==> src/rtl/fetch_stage.sv <==
// fetch_stage: pipeline front end. Owns the fetch PC, issues addresses to a
// synchronous (1-cycle latency) instruction memory and loads the IF/ID
// register (inst_new / pc_count_new / inst_valid) consumed by decoInst.
// Optional build macro FETCH_PERF_EN adds saturating fetch/squash counters.
module fetch_stage #(
    parameter int unsigned       PC_W     = 16,
    parameter int unsigned       INST_W   = 32,
    parameter logic [PC_W-1:0]   RESET_PC = '0,
    parameter logic [INST_W-1:0] NOP_INST = '0
) (
    input  logic              clk,
    input  logic              rst,
    input  logic              en,
    input  logic              stall,
    input  logic              branch_taken,
    input  logic [PC_W-1:0]   branch_target,
    output logic [PC_W-1:0]   imem_addr,
    output logic              imem_rden,
    input  logic [INST_W-1:0] imem_q,
    output logic [PC_W-1:0]   pc_count,
    output logic [INST_W-1:0] inst_new,
    output logic [PC_W-1:0]   pc_count_new,
    output logic              inst_valid
`ifdef FETCH_PERF_EN
    ,
    output logic [31:0]       perf_fetched,
    output logic [31:0]       perf_squashed
`endif
);

    logic              hold;

    logic [PC_W-1:0]   pc_q,       pc_d;
    logic              req_valid_q, req_valid_d;
    logic [PC_W-1:0]   req_pc_q,   req_pc_d;
    logic [INST_W-1:0] inst_q,     inst_d;
    logic [PC_W-1:0]   pcn_q,      pcn_d;
    logic              valid_q,    valid_d;

    // en=0 is treated exactly like a stall
    assign hold = stall | ~en;

    // Memory is read only when the front end advances, so q stays aligned
    // with req_pc across a stall.
    assign imem_rden    = ~hold & rst;
    assign imem_addr    = pc_q;
    assign pc_count     = pc_q;
    assign inst_new     = inst_q;
    assign pc_count_new = pcn_q;
    assign inst_valid   = valid_q;

    // Next-state for PC, in-flight request tracker and IF/ID register
    always_comb begin
        pc_d        = pc_q;
        req_valid_d = req_valid_q;
        req_pc_d    = req_pc_q;
        inst_d      = inst_q;
        pcn_d       = pcn_q;
        valid_d     = valid_q;

        // PC: redirect beats hold beats sequential increment (wraps naturally)
        if (branch_taken) begin
            pc_d = branch_target;
        end else if (!hold) begin
            pc_d = pc_q + PC_W'(1);
        end

        // Tracker records the address presented to memory this cycle
        if (!hold) begin
            req_valid_d = 1'b1;
            req_pc_d    = pc_q;
        end

        // IF/ID: a redirect squashes both the slot and the in-flight word
        if (branch_taken) begin
            inst_d      = NOP_INST;
            valid_d     = 1'b0;
            req_valid_d = 1'b0;
        end else if (!hold) begin
            inst_d  = req_valid_q ? imem_q : NOP_INST;
            pcn_d   = req_pc_q;
            valid_d = req_valid_q;
        end
    end

    // Fetch state registers, asynchronously cleared
    always_ff @(posedge clk or negedge rst) begin
        if (!rst) begin
            pc_q        <= RESET_PC;
            req_valid_q <= 1'b0;
            req_pc_q    <= '0;
            inst_q      <= NOP_INST;
            pcn_q       <= '0;
            valid_q     <= 1'b0;
        end else begin
            pc_q        <= pc_d;
            req_valid_q <= req_valid_d;
            req_pc_q    <= req_pc_d;
            inst_q      <= inst_d;
            pcn_q       <= pcn_d;
            valid_q     <= valid_d;
        end
    end

`ifdef FETCH_PERF_EN
    logic [31:0] perf_fetched_q,  perf_fetched_d;
    logic [31:0] perf_squashed_q, perf_squashed_d;
    logic        fetch_evt;
    logic        squash_evt;

    // A fetch is an IF/ID load carrying a valid instruction; a squash is a
    // redirect that discards at least one live word.
    assign fetch_evt  = ~branch_taken & ~hold & req_valid_q;
    assign squash_evt = branch_taken & (req_valid_q | valid_q);

    assign perf_fetched  = perf_fetched_q;
    assign perf_squashed = perf_squashed_q;

    // Saturating event counters
    always_comb begin
        perf_fetched_d  = perf_fetched_q;
        perf_squashed_d = perf_squashed_q;
        if (fetch_evt && (perf_fetched_q != '1)) begin
            perf_fetched_d = perf_fetched_q + 32'd1;
        end
        if (squash_evt && (perf_squashed_q != '1)) begin
            perf_squashed_d = perf_squashed_q + 32'd1;
        end
    end

    // Counter registers, asynchronously cleared
    always_ff @(posedge clk or negedge rst) begin
        if (!rst) begin
            perf_fetched_q  <= '0;
            perf_squashed_q <= '0;
        end else begin
            perf_fetched_q  <= perf_fetched_d;
            perf_squashed_q <= perf_squashed_d;
        end
    end
`endif

endmodule

==> config.mk <==
export PLATFORM = ihp-sg13g2
export DESIGN_NAME = fetch_stage
export DESIGN_NICKNAME = d
export VERILOG_FILES = /design/src/rtl/fetch_stage.sv
export SDC_FILE = /design/constraint.sdc
export NUM_CORES = 1
export LEC_CHECK = 0
export BUFFER_PORTS_ARGS = -buffer_cell sg13g2_buf_2
export CORE_AREA = 18 18 133 136
export CTS_CLUSTER_SIZE = 6
export DETAILED_ROUTE_END_ITERATION = 16
export DIE_AREA = 0 0 151 154
export PLACE_DENSITY = 0.8
export SETUP_SLACK_MARGIN = 0.1
export SYNTH_ARGS = -nofsm -noshare
export SYNTH_HDL_FRONTEND = slang
export SYNTH_SLANG_ARGS = --single-unit
==> constraint.sdc <==
create_clock -name clk -period 1.45 [get_ports clk]
set_input_delay 0.145 -clock clk [delete_from_list [all_inputs] [get_ports clk]]
set_output_delay 0.145 -clock clk [all_outputs]
set_load 0.005 [all_outputs]
* After elaboration in Yosys (flattened, before gate mapping)
Cells that the tools add are included.
** Storage, ports and cells
- Register bits after elaboration :: 82
- Bits in latches :: 0
- RAM bits :: 0
- ROM bits :: 0
- Input bits :: 53
- Output and inout port bits :: 82
- Word-level logic and storage cells :: 23
- Memories :: 0
** Operators by class
- $add $sub $neg :: 1
- Multiply operators :: 0
- Divide/modulo/power cells :: 0
- $lt $le $gt $ge :: 0
- Equal/unequal tests :: 1
- Shift-type cells :: 0
- Mux-type cells :: 9
- Bitwise gates (word level) :: 5
- Reductions and logical operators :: 1
** Operators by type and width (count)
- 32-bit two-way mux :: 3
- 16-bit two-way mux :: 2
- 16-bit by 1-bit adder with 16-bit output, second input constant :: 1
- 1-bit two-way mux :: 4
- 1-bit NOT :: 3
- 2-bit != test, second input constant :: 1
- 2-bit AND reduction :: 1
- 1-bit bitwise AND :: 1
- 1-bit bitwise OR :: 1

* Logic depth before layout (Yosys ltp)
Gate-level depths: netlist of the first run.
- Depth in word-level cells :: 4
- Gate-level depth with buffers :: 6
- Depth with buffers taken out :: 4

* Worst setup path after synthesis of the first run
Ideal clock, no wire load.
- Kind :: reg2reg
- Start point :: register pc_q[4] (netlist: imem_addr[4])
- End point :: register pc_q[12] (netlist: imem_addr[12])
- Setup time :: 0.119 ns
- Arrival :: 0.950 ns
- Data required time :: 1.331 ns
- Setup slack :: 0.381 ns
- Stages on the path, launching flop included :: 5
- Buffers on the path :: 0
- Clock period less this slack :: 1.069 ns
- Cells stage by stage :: dfrbpq_1 nand4_1 nor4_1 mux2_1 a21o_1
** On the way
- Cells in the longest elaborated chain, start to end :: 3
** Ends and longest elaborated chain
- start: declaration :: RTL line 33 : logic [PC_W-1:0] pc_q, pc_d;
- start signal: assignment :: RTL line 96 : pc_q <= pc_d;
- 16-bit by 1-bit adder with 16-bit output :: RTL line 65 : pc_d = pc_q + PC_W'(1);
- 16-bit two-way mux :: RTL line 64 : end else if (!hold) begin
- 16-bit two-way mux :: RTL line 62 : if (branch_taken) begin
Every way passes these cells. The select of a mux whose other input is x is not followed.
A chain may end at the register's enable or synchronous reset.

* Final worst setup path of the first run
- Start point :: register pc_q[1] (netlist: imem_addr[1])
- End point :: register pc_q[9] (netlist: imem_addr[9])
The elaborated chain is that of the path after synthesis.

==> results of run 1 <==
[metrics by stage]
step / instances / setup WS [ns] / hold WS [ns] / util [%]
6_report: 528 / 0.269 / 0.0165 / 68.7
2_1_floorplan: 313 / 0.381 / 0.242 / -
5_1_grt: 528 / 0.179 / 0.00460 / 68.7
4_1_cts: 522 / 0.277 / 0.000847 / 67.9
3_5_place_dp: 452 / 0.189 / 0.279 / 59.5
3_3_place_gp: 452 / 0.218 / 0.271 / 59.5
[cell type report]
type	count	area (µm²)	share of cell area, %
flip-flops and latches	82	4020	44.9
repair buffers	218	2250	25.2
multi-input cells	190	2160	24.2
clock buffers	17	392	4.38
clock inverters	14	76.2	0.853
inverters	7	38.1	0.426
[registers in the layout (all words and copies together) (netlist names)]
register,count
imem_addr,16
req_valid_q,1
inst_valid,1
inst_new,32
pc_count_new,16
req_pc_q,16
[worst max path at each step]
stage | startpoint | endpoint | slack (ns) | cells past startpoint
final | imem_addr[1]$_DFFE_PN0P_ | imem_addr[9]$_DFFE_PN0P_ | 0.27 | 5
after global routing | imem_addr[1]$_DFFE_PN0P_ | imem_addr[10]$_DFFE_PN0P_ | 0.18 | 5
after CTS | imem_addr[1]$_DFFE_PN0P_ | imem_addr[9]$_DFFE_PN0P_ | 0.28 | 5
after detailed placement | en | inst_new[7]$_DFFE_PN0P_ | 0.19 | 7
after global placement | en | inst_new[2]$_DFFE_PN0P_ | 0.22 | 7
after floorplan | imem_addr[4]$_DFFE_PN0P_ | imem_addr[12]$_DFFE_PN0P_ | 0.38 | 4
[power by group]
part / switching (µW) / internal, µW
clock network: 603 / 860
registers: 120 / 3390
logic: 244 / 365
total: 967 / 4610
[cells in the mapped netlist, types with 7 or more instances]
master	number	area share, %
buf_1	29	3.2
inv_1	7	0.59
nor4_1	7	1.2
nand2_1	24	2.7
and2_1	33	4.6
xnor2_1	10	2.2
o21ai_1	21	2.9
mux2_1	26	7.3
a21o_1	34	6.7
dfrbpq_1	82	62
[metal layers]
layer / wire (µm) / vias up / share of wire, %
Metal1: - / 1538 / -
Metal2: 8400 / 1407 / 55
Metal3: 6370 / 52 / 42
Metal4: 362 / 2 / 2.4
Metal5: 6 / - / 0.040
[worst register-to-register path: cells and delay by family, from the launching register on]
family / cells / stage delay [ns]
AND/OR/NAND/NOR: 2 / 0.41
flip-flops: 1 / 0.26
buffers and inverters: 1 / 0.19
XOR/XNOR: 1 / 0.14
AO/OA/AOI/OAI: 1 / 0.07
[cells by family after synthesis]
family          Yosys count
mux                      27
buf+inv                  41
compound gates           57
xor+xnor                 12
simple gates             94
flops                    82
==> metrics list, run 1 <==
- Simple-Gate Fraction of Synth Area: 13.2%
- The startpoint identified for the worst hold timing path is branch_target[15].
- Clock-pin slew was measured on the worst setup and hold paths at 0.04 ns.
* Vias: 2999
* GR Layer Usage Metal3: 13.0%
- The filler cells instantiated in the layout total 562.
- Power comes to 5580 µW.
- Setup repair after global routing left no endpoint under its margin.
- Number of buffers inserted by port buffering: 134
- Dividing the detail-routed via count by the number of cells gives 5.68.
- Along the worst path, the maximum fanout reaches 8.
- Total track usage: 8.61%
- The floorplan step defined a die boundary enclosing 0.0233 mm².
- Based on the critical path, the design can be clocked at up to 0.847 GHz.
* CTS Sinks: 82
- Core footprint: 0.0130 mm²
* Die boundary width: 151 µm
* Max IR drop VDD: 6.31 mV
- The worst hold path was traced through 3 stages.
* Cell family with the largest share of critical-path delay: simple AND/OR/NAND/NOR gates
* Path type of the worst min-delay path: input pin to flop
* Post-CTS Resized: 0
* Number of register bits inferred by synthesis: 82
* First-pass GRT wire length: 22.4 mm
- CP endpoint kind: flop
- From synthesis to final layout, the design area changed by 37.8%.
* Sequential element share of the synthesized area: 61.9%
- Number of distinct library cell variants in the gate-level netlist after synthesis: 28
- After Yosys synthesis, XOR and XNOR cells account for 2.69% of the synthesized area.
- Initial standard-cell utilization of the core: 49.9%
- After the last flow step, the layout net total stands at 569.
- Subtracting the final worst setup slack from the clock period gives 1.18 ns.
- Crit path buf inv count: 1
- Cell area after synthesis: 0.00649 mm²
- Once layout is done, the placed cells without fillers occupy 0.00894 mm².
* Insertion delay to the later sink of the worst-skew pair: 0.33 ns
- Total Negative Setup Slacks: 0 ns
- The count of nets left with antenna violations once routing finished came out at 0.
- Endpoint, Worst Hold: imem_addr[15]$_DFFE_PN0P_
- After detailed placement, the total cell area comes to 0.00773 mm².
- Reg-to-Reg End: imem_addr[9]$_DFFE_PN0P_
- Antenna diode instance count: 0
- CP Data Required Time: 1.66 ns
- Maximum clock skew at final layout: 0.00322 ns
* Max-cap violation count: 0
* # setup viols final: 0
- TritonCTS built the clock tree.
- For this floorplan the total number of well-tap instances is 0.
* Share of cell area taken by muxes after synthesis: 7.58%
- Largest family of logic cells by synthesized area: simple AND/OR/NAND/NOR gates
* Actual transition at the worst max-transition pin: 0.342 ns
- Most Used Layer, Global Route: Metal2
* DRC Markers: 0
* DIE HEIGHT: 154 µm
* Drt first pass iters: 4
- Antenna violations before repair: 0
- Max_slew headroom: 86.4%
- Crit Path Class: flop to flop
- Routing usage on Metal2: 22.4%
* DR iter-0 viols: 210
- For this run, the number of Yosys warnings is 1.
- Max-fanout violation count: 1
- In this design, the stage delay of the slowest critical-path cell is 0.26 ns.
* Count of hold buffers inserted by post-cts repair: 39
* Root buffer cell: buf_4
- Synthesis produced 313 cells.
- For this block, the routed nets add up to 15.1 mm of wire.
- Result of the run: finished, violations left
- Final worst-path cycle share: 81.5%
- Slowest stage cell, crit path: dfrbpq_1
* Largest net degree at the start of global routing: 17
- The total count of max-transition violations in the final report was 0.
- For this run, the leading register cell type out of synthesis is dfrbpq_1.
* Inserted Clock Buffers: 17
- The startpoint identified for the worst register-to-register timing path is imem_addr[1]$_DFFE_PN0P_.
- At the worst endpoint, the arrival time is 1.39 ns.
- Counting cells, the worst reg-to-reg path comes to 5.
- The post-route netlist has 30.5% of its cells at a drive strength greater than 1.
- Routability-driven placement finished with a final weighted congestion of 0.514.
- The final hold violation count was 0.
- Worst Setup Start Kind: flop
- Most frequent standard cell in the layout excluding fill and tap cells: buf_2
- Summed over all cells, the static leakage comes to 0.333 µW.
* Number of core rows: 30
- Cell Pwr Density: 624 mW/mm²
* Count of boundary I/O pins: 135
* Post-CTS setup-driven buffer insertion count: 0
* Violated checks: max-fanout violations
- Register-to-register setup slack: 0.27 ns
- Detailed Place HPWL: 10.7 mm
- Summed over all layers, the global routing overflow is 0.
- Most used cells in the layout excluding fill and tap cells: 139 x buf_2, 82 x dfrbpq_1, 45 x dlygate4sd3_1
* Routed wire per std cell: 28.7 µm
- Syn Area/Cell: 20.7 µm²
- Clock Tree Buf Depth: 2
* Vias in the first global route: 3107
- The number of nets in the synthesized netlist is 366.
- GRT Metal4 Usage: 0%
- H-tree depth reported by CTS: 4
- The synthesized netlist devotes 9.87% of its cell area to compound gates.
- Walking the worst path, the cells encountered are nand3_1 -> buf_1 -> nor4_1 -> xnor2_1 -> o21ai_1.
No activity file was read; power rests on OpenSTA's default activity.
==> run 2: changes to the inputs <==
==> constraint.sdc (replaced) <==
create_clock -name clk -period 1.15 [get_ports clk]
set_input_delay 0.115 -clock clk [delete_from_list [all_inputs] [get_ports clk]]
set_output_delay 0.115 -clock clk [all_outputs]
set_load 0.005 [all_outputs]
==> run 2 against run 1 <==
Sequential share of layout area is 1.4 points lower. Routed wire length is 0.28% higher. Critical path depth stayed put. Total power is 27% higher. Clock power is 25% higher. Sequential power is 25% higher. Die area stayed put. Flip-flop and latch count stayed put. The run still ends with max-fanout violations unresolved.
==> metrics list, run 2 (synthesis gave the netlist of run 1 again) <==
- Result of the run: finished, violations left
* Violated checks: max-fanout violations
* Antenna diode instance count: 0
* Layout-stage area growth over the synthesis result: 42.6%
- Number of core rows: 30
- Routability-driven placement finished with a final weighted congestion of 0.552.
- The die is 154 µm tall.
- In this run the register-to-register setup slack is 0.13 ns.
- Clk network pwr share: 25.9%
- Worst path most repeated cell: nand4_1
* Die boundary width: 151 µm
- Data arrival time of the critical path: 1.23 ns
- The layout has 535 filler cells.
- For the finished layout, the period the worst path requires is 1.02 ns.
- The critical path starts at imem_addr[8]$_DFFE_PN0P_.
- Slowest stage cell, crit path: or3_2
- The flow inserted 0 tap cells.
- The clock drives 82 sinks.
* Clock-pin slew on the worst setup and hold paths: 0.03 ns
- Layout cell share with drive strength beyond 1: 32.3%
* Total Negative Setup Slacks: 0 ns
* Max-fanout violation count: 1
* Clock Tree Buf Depth: 2
- For this block, the initial DRC count from the detailed router was 140.
* Reg-to-Reg End: imem_addr[15]$_DFFE_PN0P_
- After detailed routing, the average wire length per cell comes to 27.4 µm.
- Counting buffers and inverters, the worst setup path is 5 cells deep.
* Largest net degree at the start of global routing: 17
* Setup repair after global routing missed its margin: true
* Count of boundary I/O pins: 135
- Actual transition at the worst max-transition pin: 0.256 ns
- Antenna violations before repair: 0
- Grouping stages by cell kind, the critical path spends the most delay in simple AND/OR/NAND/NOR gates.
- Number of nets in the layout: 595
- Combinational logic is responsible for 11.8% of the overall power.
- Cell Pwr Density: 764 mW/mm²
- Path depth of the worst reg2reg path: 5
- Hold is met by 0.0180 ns.
- Leakage: 0.320 µW
- Traced cell by cell, the critical path runs through nand4_1 -> buf_2 -> or3_2 -> or4_1 -> nand4_1.
- DRC Markers: 0
- Crit Path Class: flop to flop
- The core region is 0.0130 mm².
* Max_slew headroom: 89.8%
* Total global routing overflow: 0
- Most used cells in the layout excluding fill and tap cells: 148 x buf_2, 77 x dfrbpq_1, 49 x dlygate4sd3_1
* Die footprint: 0.0233 mm²
- Vias: 3004
- Once detailed placement completed, the half-perimeter wirelength came to 10.9 mm.
* Number of buffers inserted by port buffering: 134
- Final-report max-slew violation count: 0
* Root buffer cell: buf_4
* Inserted Clock Buffers: 17
* Sw frac: 17.0%
- The first global-routing pass estimated 22.9 mm of wire.
* Worst reg2reg path startpoint: imem_addr[8]$_DFFE_PN0P_
- Most frequent standard cell in the layout excluding fill and tap cells: buf_2
- Following the worst setup path forward leads to its endpoint at imem_addr[15]$_DFFE_PN0P_.
* Crit path buf inv count: 1
- Setup violations remaining at the end of the flow were counted as 0.
- After routing the design area is 0.00925 mm².
- Slowest stage delay, CP: 0.22 ns
* Switching power summed over all nets: 1200 µW
- After detailed routing, the total wire length is 15.2 mm.
- The internal portion of the total power is 5860 µW.
* Multi-input logic area: 0.00218 mm²
* Drt first pass iters: 4
* Vias in the first global route: 3221
- Path type of the worst min-delay path: input pin to asynchronous set/reset pin
- Across the whole layout, storage elements account for 0.00403 mm².
- Sequential cells burn 62.3% of the power.
* CP Data Required Time: 1.36 ns
- Insertion delay to the later sink of the worst-skew pair: 0.33 ns
- The register with the most flip-flops in the layout has 32 of them.
- Final worst-path cycle share: 88.9%
* Worst Setup Start Kind: flop
- Initial standard-cell utilization of the core: 49.9%
* Total track usage: 8.84%
* Max-cap violation count: 0
- Average via count per standard cell: 5.41
- Max IR drop VDD: 8.69 mV
* Maximum clock skew at final layout: 0.00380 ns
- CTS built an H-tree with a depth of 4.
- Highest clock rate: 0.978 GHz
- Once detail routing completed, the nets flagged for antenna violations numbered 0.
- Largest fanout on the critical path: 6
* Area after detailed placement: 0.00789 mm²
- Hold Fails Final Rpt: 0
- Clock tree from TritonCTS: done
- STA classifies the critical path endpoint as a flop.
==> run 2: cell types whose count changed in the layout (fill, tap and decap cells not counted), sizes merged <==
cell,before,now
buf,190,213
dlygate4sd3,45,49
==> run 2: worst min-delay path by stage <==
stage / start / to / slack [ns] / cells after the start
CTS: rst / imem_addr[14]$_DFFE_PN0P_ / 0.006 / 1
global route: rst / imem_addr[14]$_DFFE_PN0P_ / 0.0009 / 1
floorplan: rst / imem_addr[0]$_DFFE_PN0P_ / 0.21 / 0
global placement: req_pc_q[7]$_DFFE_PN0N_ / req_pc_q[7]$_DFFE_PN0N_ / 0.28 / 2
finish: rst / imem_addr[14]$_DFFE_PN0P_ / 0.02 / 1
detailed placement: req_pc_q[7]$_DFFE_PN0N_ / req_pc_q[7]$_DFFE_PN0N_ / 0.28 / 2
==> run 2: area by class of cell <==
type	count	area share [%]
inverters	7	0.412
clock buffers	18	4.32
multi-input cells	190	23.5
flip-flops and latches	82	43.5
clock inverters	14	0.824
repair buffers	244	27.4
==> run 2: power groups by stage <==
| stage | clock network, µW | logic [µW] | registers, µW |
|---|---|---|---|
| floorplan | 0 | 289 | 4430 |
| global placement | 0 | 694 | 4430 |
| detailed placement | 0 | 711 | 4440 |
| CTS | 1870 | 818 | 4400 |
| global route | 1990 | 916 | 4430 |
| finish | 1830 | 834 | 4400 |
==> run 2: what timing repair did <==
item,4_1_cts,5_1_grt
pin swaps,3,2
hold buffers,49,0
endpoints found under the hold margin,49,0
setup endpoints to repair,7,7
resized for setup,1,2
setup buffers,3,7
==> run 2: routing by layer <==
metal	vias up	global-route usage (%)	wire (µm)
Metal1	1588	-	-
Metal2	1380	22.2	8170
Metal3	36	14.0	6860
Metal4	0	0	149
Metal5	-	0	0
==> run 2: through the flow <==
step | total power, µW | instances | setup slack, ns | utilization (%)
finish | 7060 | 555 | 0.128 | 71.1
global route | 7340 | 555 | 0.0731 | 71.1
CTS | 7100 | 548 | 0.117 | 70.7
detailed placement | 5150 | 464 | 0.0214 | 60.7
global placement | 5130 | 464 | 0.0472 | 60.7
floorplan | 4710 | 313 | 0.104 | -
